### src/rtl/control_pkg.sv
// Shared encodings for the multi-cycle main controller: opcodes, ALUop codes,
// FSM states and the execution path selected by the opcode decoder.
package control_pkg;

  localparam logic [5:0] OP_RTYPE = 6'b000000;
  localparam logic [5:0] OP_ANDI  = 6'b001100;
  localparam logic [5:0] OP_ORI   = 6'b001101;
  localparam logic [5:0] OP_ADDI  = 6'b001000;
  localparam logic [5:0] OP_SLTI  = 6'b001010;
  localparam logic [5:0] OP_LW    = 6'b100011;
  localparam logic [5:0] OP_SW    = 6'b101011;
  localparam logic [5:0] OP_BEQ   = 6'b000100;

  localparam logic [2:0] ALUOP_RTYPE = 3'b111;
  localparam logic [2:0] ALUOP_ANDI  = 3'b110;
  localparam logic [2:0] ALUOP_ORI   = 3'b101;
  localparam logic [2:0] ALUOP_ADDI  = 3'b100;
  localparam logic [2:0] ALUOP_SLTI  = 3'b010;
  localparam logic [2:0] ALUOP_SUB   = 3'b001;
  localparam logic [2:0] ALUOP_ADD   = 3'b000;

  typedef enum logic [2:0] {
    FETCH,
    DECODE,
    EXEC,
    MEM,
    WB,
    TRAP
  } state_t;

  // Where the instruction goes after EXEC.
  typedef enum logic [2:0] {
    PATH_WB,
    PATH_LOAD,
    PATH_STORE,
    PATH_BRANCH,
    PATH_NOP
  } path_t;

endpackage

### src/rtl/opcode_decoder.sv
// Combinational opcode map: opcode -> ALUop, operand/destination selects,
// execution path and an illegal flag for unsupported opcodes.
module opcode_decoder
  import control_pkg::*;
#(
  parameter int OPCODE_W = 6
) (
  input  logic [OPCODE_W-1:0] opcode,
  output logic [2:0]          aluop,
  output logic                alu_src,
  output logic                reg_dst,
  output logic                mem_to_reg,
  output path_t               path,
  output logic                illegal
);

  always_comb begin
    aluop      = ALUOP_ADD;
    alu_src    = 1'b0;
    reg_dst    = 1'b0;
    mem_to_reg = 1'b0;
    path       = PATH_NOP;
    illegal    = 1'b0;
    case (opcode)
      OP_RTYPE: begin
        aluop   = ALUOP_RTYPE;
        reg_dst = 1'b1;
        path    = PATH_WB;
      end
      OP_ANDI: begin
        aluop   = ALUOP_ANDI;
        alu_src = 1'b1;
        path    = PATH_WB;
      end
      OP_ORI: begin
        aluop   = ALUOP_ORI;
        alu_src = 1'b1;
        path    = PATH_WB;
      end
      OP_ADDI: begin
        aluop   = ALUOP_ADDI;
        alu_src = 1'b1;
        path    = PATH_WB;
      end
      OP_SLTI: begin
        aluop   = ALUOP_SLTI;
        alu_src = 1'b1;
        path    = PATH_WB;
      end
      OP_LW: begin
        aluop      = ALUOP_ADD;
        alu_src    = 1'b1;
        mem_to_reg = 1'b1;
        path       = PATH_LOAD;
      end
      OP_SW: begin
        aluop   = ALUOP_ADD;
        alu_src = 1'b1;
        path    = PATH_STORE;
      end
      OP_BEQ: begin
        aluop = ALUOP_SUB;
        path  = PATH_BRANCH;
      end
      default: begin
        // Unsupported opcode behaves as a NOP with ALUop=ADD.
        illegal = 1'b1;
      end
    endcase
  end

endmodule

### src/rtl/multicycle_main_control.sv
// Main control FSM of the multi-cycle datapath (FETCH/DECODE/EXEC/MEM/WB).
// Define ILLEGAL_TRAP_EN to lock up in TRAP on an unsupported opcode.
module multicycle_main_control
  import control_pkg::*;
#(
  parameter int OPCODE_W = 6,
  parameter int FUNCT_W  = 6,
  parameter int ALUOP_W  = 3
) (
  input  logic                clk,
  input  logic                rst_n,
  input  logic                instr_valid,
  output logic                instr_ready,
  input  logic [OPCODE_W-1:0] opcode,
  input  logic [FUNCT_W-1:0]  funct,
  input  logic                mem_ready,
  output logic [ALUOP_W-1:0]  ALUop,
  output logic [FUNCT_W-1:0]  function_code,
  output logic                alu_src,
  output logic                reg_dst,
  output logic                mem_to_reg,
  output logic                reg_write,
  output logic                mem_read,
  output logic                mem_write,
  output logic                branch,
  output logic                busy,
  output logic                illegal
);

  state_t                state_reg, state_next;
  logic [OPCODE_W-1:0]   opcode_reg;
  logic [FUNCT_W-1:0]    funct_reg;
  logic [ALUOP_W-1:0]    aluop_reg;
  logic [FUNCT_W-1:0]    function_code_reg;
  logic                  alu_src_reg;
  logic                  reg_dst_reg;
  logic                  mem_to_reg_reg;

  logic [2:0]            dec_aluop;
  logic                  dec_alu_src;
  logic                  dec_reg_dst;
  logic                  dec_mem_to_reg;
  path_t                 dec_path;
  logic                  dec_illegal;
  logic                  accept;

  // The decoder always looks at the captured opcode, so its path stays valid
  // for the whole instruction and steers EXEC/MEM without extra registers.
  opcode_decoder #(
    .OPCODE_W (OPCODE_W)
  ) u_opcode_decoder (
    .opcode     (opcode_reg),
    .aluop      (dec_aluop),
    .alu_src    (dec_alu_src),
    .reg_dst    (dec_reg_dst),
    .mem_to_reg (dec_mem_to_reg),
    .path       (dec_path),
    .illegal    (dec_illegal)
  );

  assign accept = instr_valid && (state_reg == FETCH);

  always_ff @(posedge clk or negedge rst_n) begin
    if (!rst_n) begin
      state_reg         <= FETCH;
      opcode_reg        <= '0;
      funct_reg         <= '0;
      aluop_reg         <= '0;
      function_code_reg <= '0;
      alu_src_reg       <= 1'b0;
      reg_dst_reg       <= 1'b0;
      mem_to_reg_reg    <= 1'b0;
    end else begin
      state_reg <= state_next;
      if (accept) begin
        opcode_reg <= opcode;
        funct_reg  <= funct;
      end
      // Decoded controls load at the end of DECODE and hold until the next one.
      if (state_reg == DECODE) begin
        aluop_reg         <= ALUOP_W'(dec_aluop);
        function_code_reg <= dec_reg_dst ? funct_reg : '0;
        alu_src_reg       <= dec_alu_src;
        reg_dst_reg       <= dec_reg_dst;
        mem_to_reg_reg    <= dec_mem_to_reg;
      end
    end
  end

  always_comb begin
    state_next  = state_reg;
    instr_ready = 1'b0;
    busy        = 1'b1;
    reg_write   = 1'b0;
    mem_read    = 1'b0;
    mem_write   = 1'b0;
    branch      = 1'b0;
    illegal     = 1'b0;
    case (state_reg)
      FETCH: begin
        instr_ready = 1'b1;
        busy        = 1'b0;
        if (instr_valid) begin
          state_next = DECODE;
        end
      end
      DECODE: begin
        illegal = dec_illegal;
`ifdef ILLEGAL_TRAP_EN
        state_next = dec_illegal ? TRAP : EXEC;
`else
        state_next = EXEC;
`endif
      end
      EXEC: begin
        illegal = dec_illegal;
        branch  = (dec_path == PATH_BRANCH);
        case (dec_path)
          PATH_WB:                state_next = WB;
          PATH_LOAD, PATH_STORE:  state_next = MEM;
          default:                state_next = FETCH;
        endcase
      end
      MEM: begin
        mem_read  = (dec_path == PATH_LOAD);
        mem_write = (dec_path == PATH_STORE);
        if (mem_ready) begin
          state_next = (dec_path == PATH_LOAD) ? WB : FETCH;
        end
      end
      WB: begin
        reg_write  = 1'b1;
        state_next = FETCH;
      end
      TRAP: begin
        // Only rst_n leaves this state.
        illegal = 1'b1;
      end
      default: begin
        state_next = FETCH;
      end
    endcase
  end

  assign ALUop         = aluop_reg;
  assign function_code = function_code_reg;
  assign alu_src       = alu_src_reg;
  assign reg_dst       = reg_dst_reg;
  assign mem_to_reg    = mem_to_reg_reg;

endmodule

### config.mk
export PLATFORM = asap7
export DESIGN_NAME = multicycle_main_control
export DESIGN_NICKNAME = d
export VERILOG_FILES = /design/src/rtl/control_pkg.sv /design/src/rtl/opcode_decoder.sv /design/src/rtl/multicycle_main_control.sv
export SDC_FILE = /design/constraint.sdc
export NUM_CORES = 1
export LEC_CHECK = 0
export ABC_AREA = 1
export BUFFER_PORTS_ARGS = -buffer_cell BUFx2_ASAP7_75t_R
export CAP_MARGIN = 5
export CORE_UTILIZATION = 51
export CORNER = WC
export CTS_BUF_LIST = BUFx8_ASAP7_75t_R
export DETAILED_ROUTE_END_ITERATION = 12
export PLACE_DENSITY = 0.79
export SETUP_SLACK_MARGIN = 20.0
export SYNTH_ARGS = -nofsm -noshare
export SYNTH_HDL_FRONTEND = slang
export SYNTH_HIERARCHICAL = 1
export SYNTH_MINIMUM_KEEP_SIZE = 0
export SYNTH_SLANG_ARGS = --single-unit
### constraint.sdc
# times in ps, capacitances in fF
create_clock -name clk -period 600 [get_ports clk]
set_input_delay 90 -clock clk [delete_from_list [all_inputs] [get_ports clk]]
set_output_delay 90 -clock clk [all_outputs]
set_load 5 [all_outputs]
==> results of run 1 <==
==> cell usage after synthesis (all sizes together) <==
master	count	area (sq um)
OR2	2	0.175
TIEHI	1	0.0437
NOR2	14	1.34
INV	37	1.65
AO21	6	0.525
NAND3	5	0.802
NOR3	1	0.160
AND3	9	0.787
OAI21	3	0.350
OA22	1	0.146
AND2	1	0.0875
DFFASRHQN	27	10.2
AND4	1	0.102
OAI22	8	1.17
NAND2	29	2.65
AOI21	6	0.700
BUF	8	1.24
OR3	2	0.175
OA21	12	1.22
==> final cells by class <==
type	count	area share (%)
clock buffer	3	1.85
multi-input combinational	100	36.6
tap	48	4.92
tie	27	4.15
clock inverter	1	0.308
sequential	27	36.0
timing repair buffer	39	10.1
inverter	37	6.10
==> worst paths after layout <==
| kind | from | endpoint | slack (ps) | depth (start not counted) |
|---|---|---|---|---|
| min | rst_n | opcode_reg[0] | 52 | 1 |
| min in group clk | funct[4] | funct_reg[4] | 55 | 2 |
| max | opcode_reg[5] | mem_write | 34 | 10 |
| max in group asynchronous | rst_n | ALUop[1] | 509 | 1 |
| min reg2reg | reg_dst | reg_dst | 83 | 1 |
| max reg2reg | opcode_reg[4] | state_reg[1] | 134 | 12 |
==> cell usage in the layout, fill, tap and decap left out <==
master / n
NAND2x1: 27
OR3x1: 2
NAND2x2: 2
OA22x2: 1
OAI21x1: 3
NOR2x2: 2
OR2x2: 2
TIEHIx1: 27
AND3x1: 9
AO21x1: 6
AND4x1: 1
INVx3: 2
NOR3x1: 1
INVx4: 1
INVx1: 31
DFFASRHQNx1: 27
INVx2: 4
BUFx8: 3
OA21x2: 12
BUFx2: 37
NOR2x1: 12
NAND3x1: 5
OAI22x1: 8
AOI21x1: 6
BUFx3: 2
AND2x2: 1
==> critical path: stages, from the launching register on <==
cell	delay [ps]
DFFASRHQNx1	95
INVx1	29
INVx1	19
NOR2x1	31
INVx1	18
OR3x1	52
NAND2x1	37
NOR2x1	32
NAND2x1	31
NOR2x1	22
BUFx3	40
==> metrics by stage <==
| stage | cells | utilization, % | power [mW] | hold slack (ps) | cell area (sq um) |
|---|---|---|---|---|---|
| CTS | 280 | 64.5 | 0.190 | 52.5 | 28.2 |
| detailed placement | 273 | 62.5 | 0.160 | 84.1 | 27.3 |
| global route | 282 | 65.0 | 0.197 | 53.7 | 28.4 |
| global placement | 273 | 62.5 | 0.160 | 83.4 | 27.3 |
| floorplan | 199 | - | 0.159 | 61.8 | 24.7 |
| finish | 282 | 65.0 | 0.190 | 51.8 | 28.4 |
==> layer usage <==
metal,share of wire [%],vias to the layer above,GRT usage (%)
M1,-,631,-
M2,35,859,13.0
M3,48,68,11.7
M4,9.3,26,2.31
M5,6.9,0,3.54
M6,0,0,0
M7,0,-,0
==> timing repair <==
item                                    4_1_cts  5_1_grt
resized for setup                             4        4
endpoints found under the setup margin        3        2
setup buffers                                 3        2
pin swaps                                     1        4
==> power by group <==
group / internal (mW) / switching, mW
Combinational: 0.0366 / 0.0617
Sequential: 0.0531 / 0.0109
Clock: 0.0141 / 0.0134
Total: 0.104 / 0.0860
==> logic make-up (layout without fill, tap and decap cells) <==
group           count (synthesis)  after routing
simple gates                   64             64
buf+inv                        45             80
compound gates                 36             36
flops                          27             27
other cells                     1             27
==> results.md, run 1 <==
- Crit path arrival time: 476 ps
- Drt initial violations: 3
- Final ANT Viol Nets: 0
- Synth unique cells: 26
- XOR/XNOR share of the synthesized area: 0%
- 1st-pass router iterations: 2
- Max H-tree Level: 1
- Vias: 1584
- Core area: 43.7 sq um
- Sequential area share after synthesis: 43.4%
- GRT overflow: 0
- Nets: 251
- Die Ht: 8.80 um
- Crit Path Max Fanout: 3
- Hold Path Class: in2async
- PnR worst setup slack: 34.5 ps
- Mean post-synth cell area: 0.136 sq um
- Final hold violation count: 0
- WL final: 364 um
- Simple-gate portion of the synthesized area: 26.7%
- VDD IR max: 1620 uV
- Fraction of layout cells with a size suffix above 1: 29.5%
- Yosys reg bits: 27
- Compound-cell area share of the yosys netlist: 17.5%
- Multi-input gate area: 10.4 sq um
- Status: completed
- Die width: 8.80 um
- M3 WL post-DR: 175 um
- Post-Syn Area: 23.6 sq um
- Startpoint Class: flop
- Clock Pin Slew Worst Setup and Hold Paths: 28 ps
- All-Layer GR Usage: 6.20%
- Minimum clock period: 566 ps
- FP Rows: 24
- Max-Cap Viols: 0
- Wl on M2: 129 um
- CTS tree: done
- Slew @ Worst Pin: 178 ps
- Slew headroom: 44.3%
- Crit path required time: 510 ps
- Clock tree buffer depth: 2
- Dpl ws: 61.6 ps
- Crit path kind: reg2out
- Worst Skew: 3.51 ps
- Largest family of logic cells by synthesized area: simple AND/OR/NAND/NOR gates
- Initial Utilization: 53.9%
- Unrepaired setup endpoints after global routing: true
- First-pass GRT wire length: 619 um
- Finish-stage setup viols: 0
- Ports: 35
- Setup_tns: 0 ps
- Port buffer count: 34
- Worst-skew pair later-pin latency: 66 ps
- Layout area overhead: 20.7%
- WL/cell: 1.29 um
- Drt drc: 0
- Inserted Diodes: 0
- Vias in the first global route: 1507
- Synthesis Warnings: 33
- Placed wire-length estimate: 284 um
- Clock Tree Root: BUFx8
- Post-Synthesis Cells: 173
- Filler cells: 252
- Pin count of the biggest net entering global routing: 28
- Fmax: 1.77 GHz
- CTS hold repair buffers: 0
- Via density: 5.62
- Inserted Clock Buffers: 3
- Gp weighted congestion: 0.506
- Final Max Tran Viols: 0
- Pleak: 289 nW
- Area of the die: 77.4 sq um
- Period utilization: 94.3%
- CP Capture Type: output pin
- Power Dens Cells: 6680 nW/um^2
- FF+latch area: 10.2 sq um
- Clock Sinks: 27
- Adder-cell share of the synthesized area: 0%
- Routed wl M4: 34 um
No activity file was read; power rests on OpenSTA's default activity.
==> inputs of run 2 (changes only) <==
--- a/config.mk
+++ b/config.mk
@@ -10,2 +10,3 @@
 export CAP_MARGIN = 5
+export CORE_MARGIN = 1.2
 export CORE_UTILIZATION = 51
--- a/constraint.sdc
+++ b/constraint.sdc
@@ -4,2 +4,2 @@
 set_output_delay 90 -clock clk [all_outputs]
-set_load 5 [all_outputs]
+set_load 10 [all_outputs]
==> results.md, run 2 (same netlist as run 1, synthesis figures left out) <==
- Crit Path Max Fanout: 7
- Gp weighted congestion: 0.496
- Minimum clock period: 564 ps
- Worst Skew: 4.68 ps
- VDD IR max: 1600 uV
- Period utilization: 94.1%
- CTS hold repair buffers: 0
- FP Rows: 24
- Status: completed
- Drt initial violations: 11
- Sw Ratio: 48.2%
- Clock Sinks: 27
- Ports: 35
- Clock tree buffer depth: 2
- CP Capture Type: output pin
- Overall power: 204 uW
- Worst Setup SP: opcode_reg[2]
- Worst-skew pair later-pin latency: 68 ps
- Fraction of layout cells with a size suffix above 1: 31.9%
- Hold Path Class: in2async
- Internal power: 105 uW
- PnR worst setup slack: 35.6 ps
- Core area: 43.7 sq um
- R2R Setup Slk: 129 ps
- GRT overflow: 0
- Most frequent cell on the critical path: NOR2x1
- Slew headroom: 45.3%
- WHS: 47.4 ps
- CP peak stage delay: 111 ps
- Initial Utilization: 53.9%
- Die Ht: 9.20 um
- Unrepaired setup endpoints after global routing: true
- M3 WL post-DR: 179 um
- Max-Cap Viols: 0
- Routed wl M4: 21 um
- Inserted Diodes: 0
- Final ANT Viol Nets: 0
- Setup_tns: 0 ps
- Vias: 1544
- First-pass GRT wire length: 636 um
- Die width: 9.20 um
- Commonest non-fill, non-tap cell in the layout: BUFx2
- Finish-stage setup viols: 0
- WL/cell: 1.32 um
- Startpoint Class: flop
- Power Dens Cells: 7080 nW/um^2
- Pleak: 301 nW
- Slew @ Worst Pin: 175 ps
- WL final: 373 um
- Area of the die: 84.6 sq um
- Drt drc: 0
- Layout area overhead: 22.0%
- Final Max Tran Viols: 0
- Psw: 98.1 uW
- CP cell instances: INVx3, NOR2x1, NAND2x1, AOI21x1, NOR3x1, INVx1, NAND3x1, NOR2x1, BUFx6f
- Critical path's slowest cell: DFFASRHQNx1
- Clock Tree Root: BUFx8
- Placed wire-length estimate: 292 um
- Clk pwr share: 13.6%
- Nets: 252
- Vias in the first global route: 1479
- Crit path kind: reg2out
- Max H-tree Level: 1
- Final hold violation count: 0
- Inserted Clock Buffers: 3
- Most frequent cells in the layout: BUFx2, DFFASRHQNx1, TIEHIx1, INVx1, NAND2x1
- Fmax: 1.77 GHz
- 1st-pass router iterations: 3
- CP bufs+invs: 3
- Reg-to-Reg Start: opcode_reg[4]
- CTS tree: done
- Clock Pin Slew Worst Setup and Hold Paths: 32 ps
- Crit path required time: 510 ps
- Pin count of the biggest net entering global routing: 28
- Filler cells: 249
- Via density: 5.46
- Crit path arrival time: 474 ps
- Delay-heaviest family, CP: simple AND/OR/NAND/NOR gates
- Flop pwr share: 31.5%
- Port buffer count: 34
- All-Layer GR Usage: 5.55%
- Combinational share of power: 54.9%
- Dpl ws: 51.5 ps
- Wl on M2: 148 um
## run 2: layout make-up
cell class / instances / area [sq um] / area share [%]
Clock buffer: 3 / 0.525 / 1.83
Clock inverter: 1 / 0.0875 / 0.304
Inverter: 37 / 1.79 / 6.24
Multi-Input combinational cell: 100 / 10.5 / 36.4
Sequential cell: 27 / 10.2 / 35.6
Tap cell: 48 / 1.40 / 4.87
Tie cell: 27 / 1.18 / 4.11
Timing Repair Buffer: 40 / 3.08 / 10.7
## run 2: per-stage QoR
| stage | instance area (sq um) | std cells | util, % |
|---|---|---|---|
| floorplan | 24.7 | 199 | - |
| global placement | 27.3 | 273 | 62.5 |
| detailed placement | 27.3 | 273 | 62.5 |
| CTS | 28.2 | 279 | 64.6 |
| global route | 28.8 | 283 | 65.7 |
| finish | 28.8 | 283 | 65.7 |
## run 2: power groups by stage
stage | sequential [mW] | clock (mW) | combinational (mW)
3_5_place_dp | 0.0641 | 0 | 0.107
3_3_place_gp | 0.0639 | 0 | 0.106
4_1_cts | 0.0635 | 0.0277 | 0.109
5_1_grt | 0.0652 | 0.0288 | 0.118
2_1_floorplan | 0.0628 | 0 | 0.107
6_report | 0.0640 | 0.0277 | 0.112
## run 2: timing repair
action | CTS | global route
gates resized for setup | 8 | 10
setup buffers | 2 | 4
endpoints found under the setup margin | 3 | 3
endpoints found under the hold margin | 0 | 0
pin swaps | 0 | 6
## run 2: path summary, 6_finish.rpt
check	endpoint	cells past startpoint
setup / recovery	mem_read	9
hold / removal	function_code[5]	1
setup reg to reg	state_reg[1]	12
hold reg to reg	function_code[1]	1
max in group asynchronous	opcode_reg[1]	1
min in group clk	funct_reg[5]	2
## run 2: per-layer routing
| metal | up-vias | global-route usage, % | part of all wire (%) |
|---|---|---|---|
| M1 | 633 | - | - |
| M2 | 825 | 12.3 | 40 |
| M3 | 61 | 10.7 | 48 |
| M4 | 25 | 1.51 | 5.6 |
| M5 | 0 | 2.65 | 6.2 |
| M6 | 0 | 0 | 0 |
| M7 | - | 0 | 0 |
==> inputs of run 3 (changes only) <==
- CELL_PAD_IN_SITES_DETAIL_PLACEMENT: unset -> 0
- CELL_PAD_IN_SITES_GLOBAL_PLACEMENT: unset -> 1
- CORE_UTILIZATION: 51 -> 45
- PLACE_DENSITY: 0.79 -> 0.87
==> results.md, run 3 (same netlist as run 1, synthesis figures left out) <==
- Status: completed
- Worst Skew: 3.39 ps
- Finish-stage setup viols: 0
- Placed wire-length estimate: 298 um
- First-pass GRT wire length: 649 um
- CTS hold repair buffers: 0
- Most frequent cells in the layout: BUFx2, INVx1, DFFASRHQNx1, TIEHIx1, NAND2x1
- Slew @ Worst Pin: 176 ps
- Slew headroom: 45.1%
- Initial Utilization: 46.7%
- Fmax: 1.77 GHz
- Area of the die: 92.8 sq um
- Crit Path Max Fanout: 3
- Final Max Tran Viols: 0
- Placed Instances: 277
- Pin count of the biggest net entering global routing: 28
- Ports: 35
- Pleak: 301 nW
- FP Rows: 26
- CP Capture Type: output pin
- Unrepaired setup endpoints after global routing: true
- Overall power: 204 uW
- Crit path kind: reg2out
- WL/cell: 1.30 um
- Post-layout util: 57.3%
- Worst-skew pair later-pin latency: 66 ps
- 1st-pass router iterations: 3
- Hold Path Class: in2async
- Via density: 5.39
- Clock Sinks: 27
- Setup_tns: 0 ps
- Final Non-Filler Cells: 289
- Minimum clock period: 564 ps
- Clock Tree Root: BUFx8
- Nets: 254
- Crit path arrival time: 474 ps
- Die width: 9.64 um
- WL final: 377 um
- All-Layer GR Usage: 5.52%
- Core area: 50.4 sq um
- Crit path required time: 510 ps
- CTS tree: done
- Routed wl M4: 26 um
- Drt drc: 0
- Inserted Clock Buffers: 3
- Layout area overhead: 22.7%
- Final ANT Viol Nets: 0
- WHS: 52.9 ps
- Final hold violation count: 0
- Startpoint Class: flop
- Max-Cap Viols: 0
- Clock tree buffer depth: 2
- Port buffer count: 34
- Commonest non-fill, non-tap cell in the layout: BUFx2
- VDD IR max: 1580 uV
- Period utilization: 94.0%
- Vias: 1559
- M3 WL post-DR: 186 um
- Wl on M2: 142 um
- GRT overflow: 0
- Vias in the first global route: 1479
- Fraction of layout cells with a size suffix above 1: 30.8%
- Gp weighted congestion: 0.520
- Clock Pin Slew Worst Setup and Hold Paths: 27 ps
- Drt initial violations: 10
- Inserted Diodes: 0
- Max H-tree Level: 1
- Die Ht: 9.64 um
- DR top layer: M5
- Power Dens Cells: 7040 nW/um^2
==> run 3: cell types whose count changed in the layout (fill, tap and decap cells not counted) <==
cell,previous run,this run
BUFx2,37,39
INVx1,27,30
INVx2,8,5
NOR2x1,11,12
NOR2x2,3,2
==> run 3: power by group <==
group	switching, mW	internal, mW	leakage, nW
clock network	0.0134	0.0141	11.3
logic	0.0737	0.0388	229
registers	0.0104	0.0531	60.4
total	0.0975	0.106	301
==> run 3: routing by layer <==
metal | track usage (%) | up-vias
M1 | - | 637
M3 | 11.2 | 61
M2 | 11.6 | 836
M6 | 0 | 0
M4 | 1.85 | 25
M7 | 0 | -
M5 | 2.25 | 0
==> run 3: final timing paths <==
path	slack [ps]	to	depth (start not counted)	startpoint
max	36	mem_write	10	opcode_reg[5]
min	53	function_code[1]	1	rst_n
max reg2reg	167	function_code[0]	4	state_reg[0]
min reg2reg	82	reg_dst	1	reg_dst
max in group asynchronous	510	opcode_reg[5]	1	rst_n
min in group clk	55	opcode_reg[4]	2	opcode[4]
==> run 3: metrics by stage <==
stage / worst slack, ps / cell area [sq um]
2_1_floorplan: 73.7 / 24.7
3_3_place_gp: 59.0 / 27.5
3_5_place_dp: 46.0 / 27.5
4_1_cts: 24.7 / 28.3
5_1_grt: 14.0 / 28.9
6_report: 35.9 / 28.9
==> run 3: area by class of cell <==
cell class / instances / area, sq um
tap: 52 / 1.52
inverter: 37 / 1.75
sequential: 27 / 10.2
clock buffer: 3 / 0.525
timing repair buffer: 42 / 3.22
clock inverter: 1 / 0.0875
fill: 300 / 21.5
tie: 27 / 1.18
multi-input combinational: 100 / 10.4
==> run 3: repair_timing <==
item	4_1_cts	5_1_grt
resized for setup	8	6
endpoints found under the setup margin	3	3
cloned	0	0
pin swaps	1	4
setup buffers	2	6
==> run 3: worst max-delay path, stage by stage, from the launching register on <==
cell	delay, ps
DFFASRHQNx1	94
INVx1	28
INVx1	18
NOR2x1	30
INVx1	18
OR3x1	52
NAND2x1	38
NOR2x1	30
NAND2x1	32
NOR2x1	27
BUFx6f	41
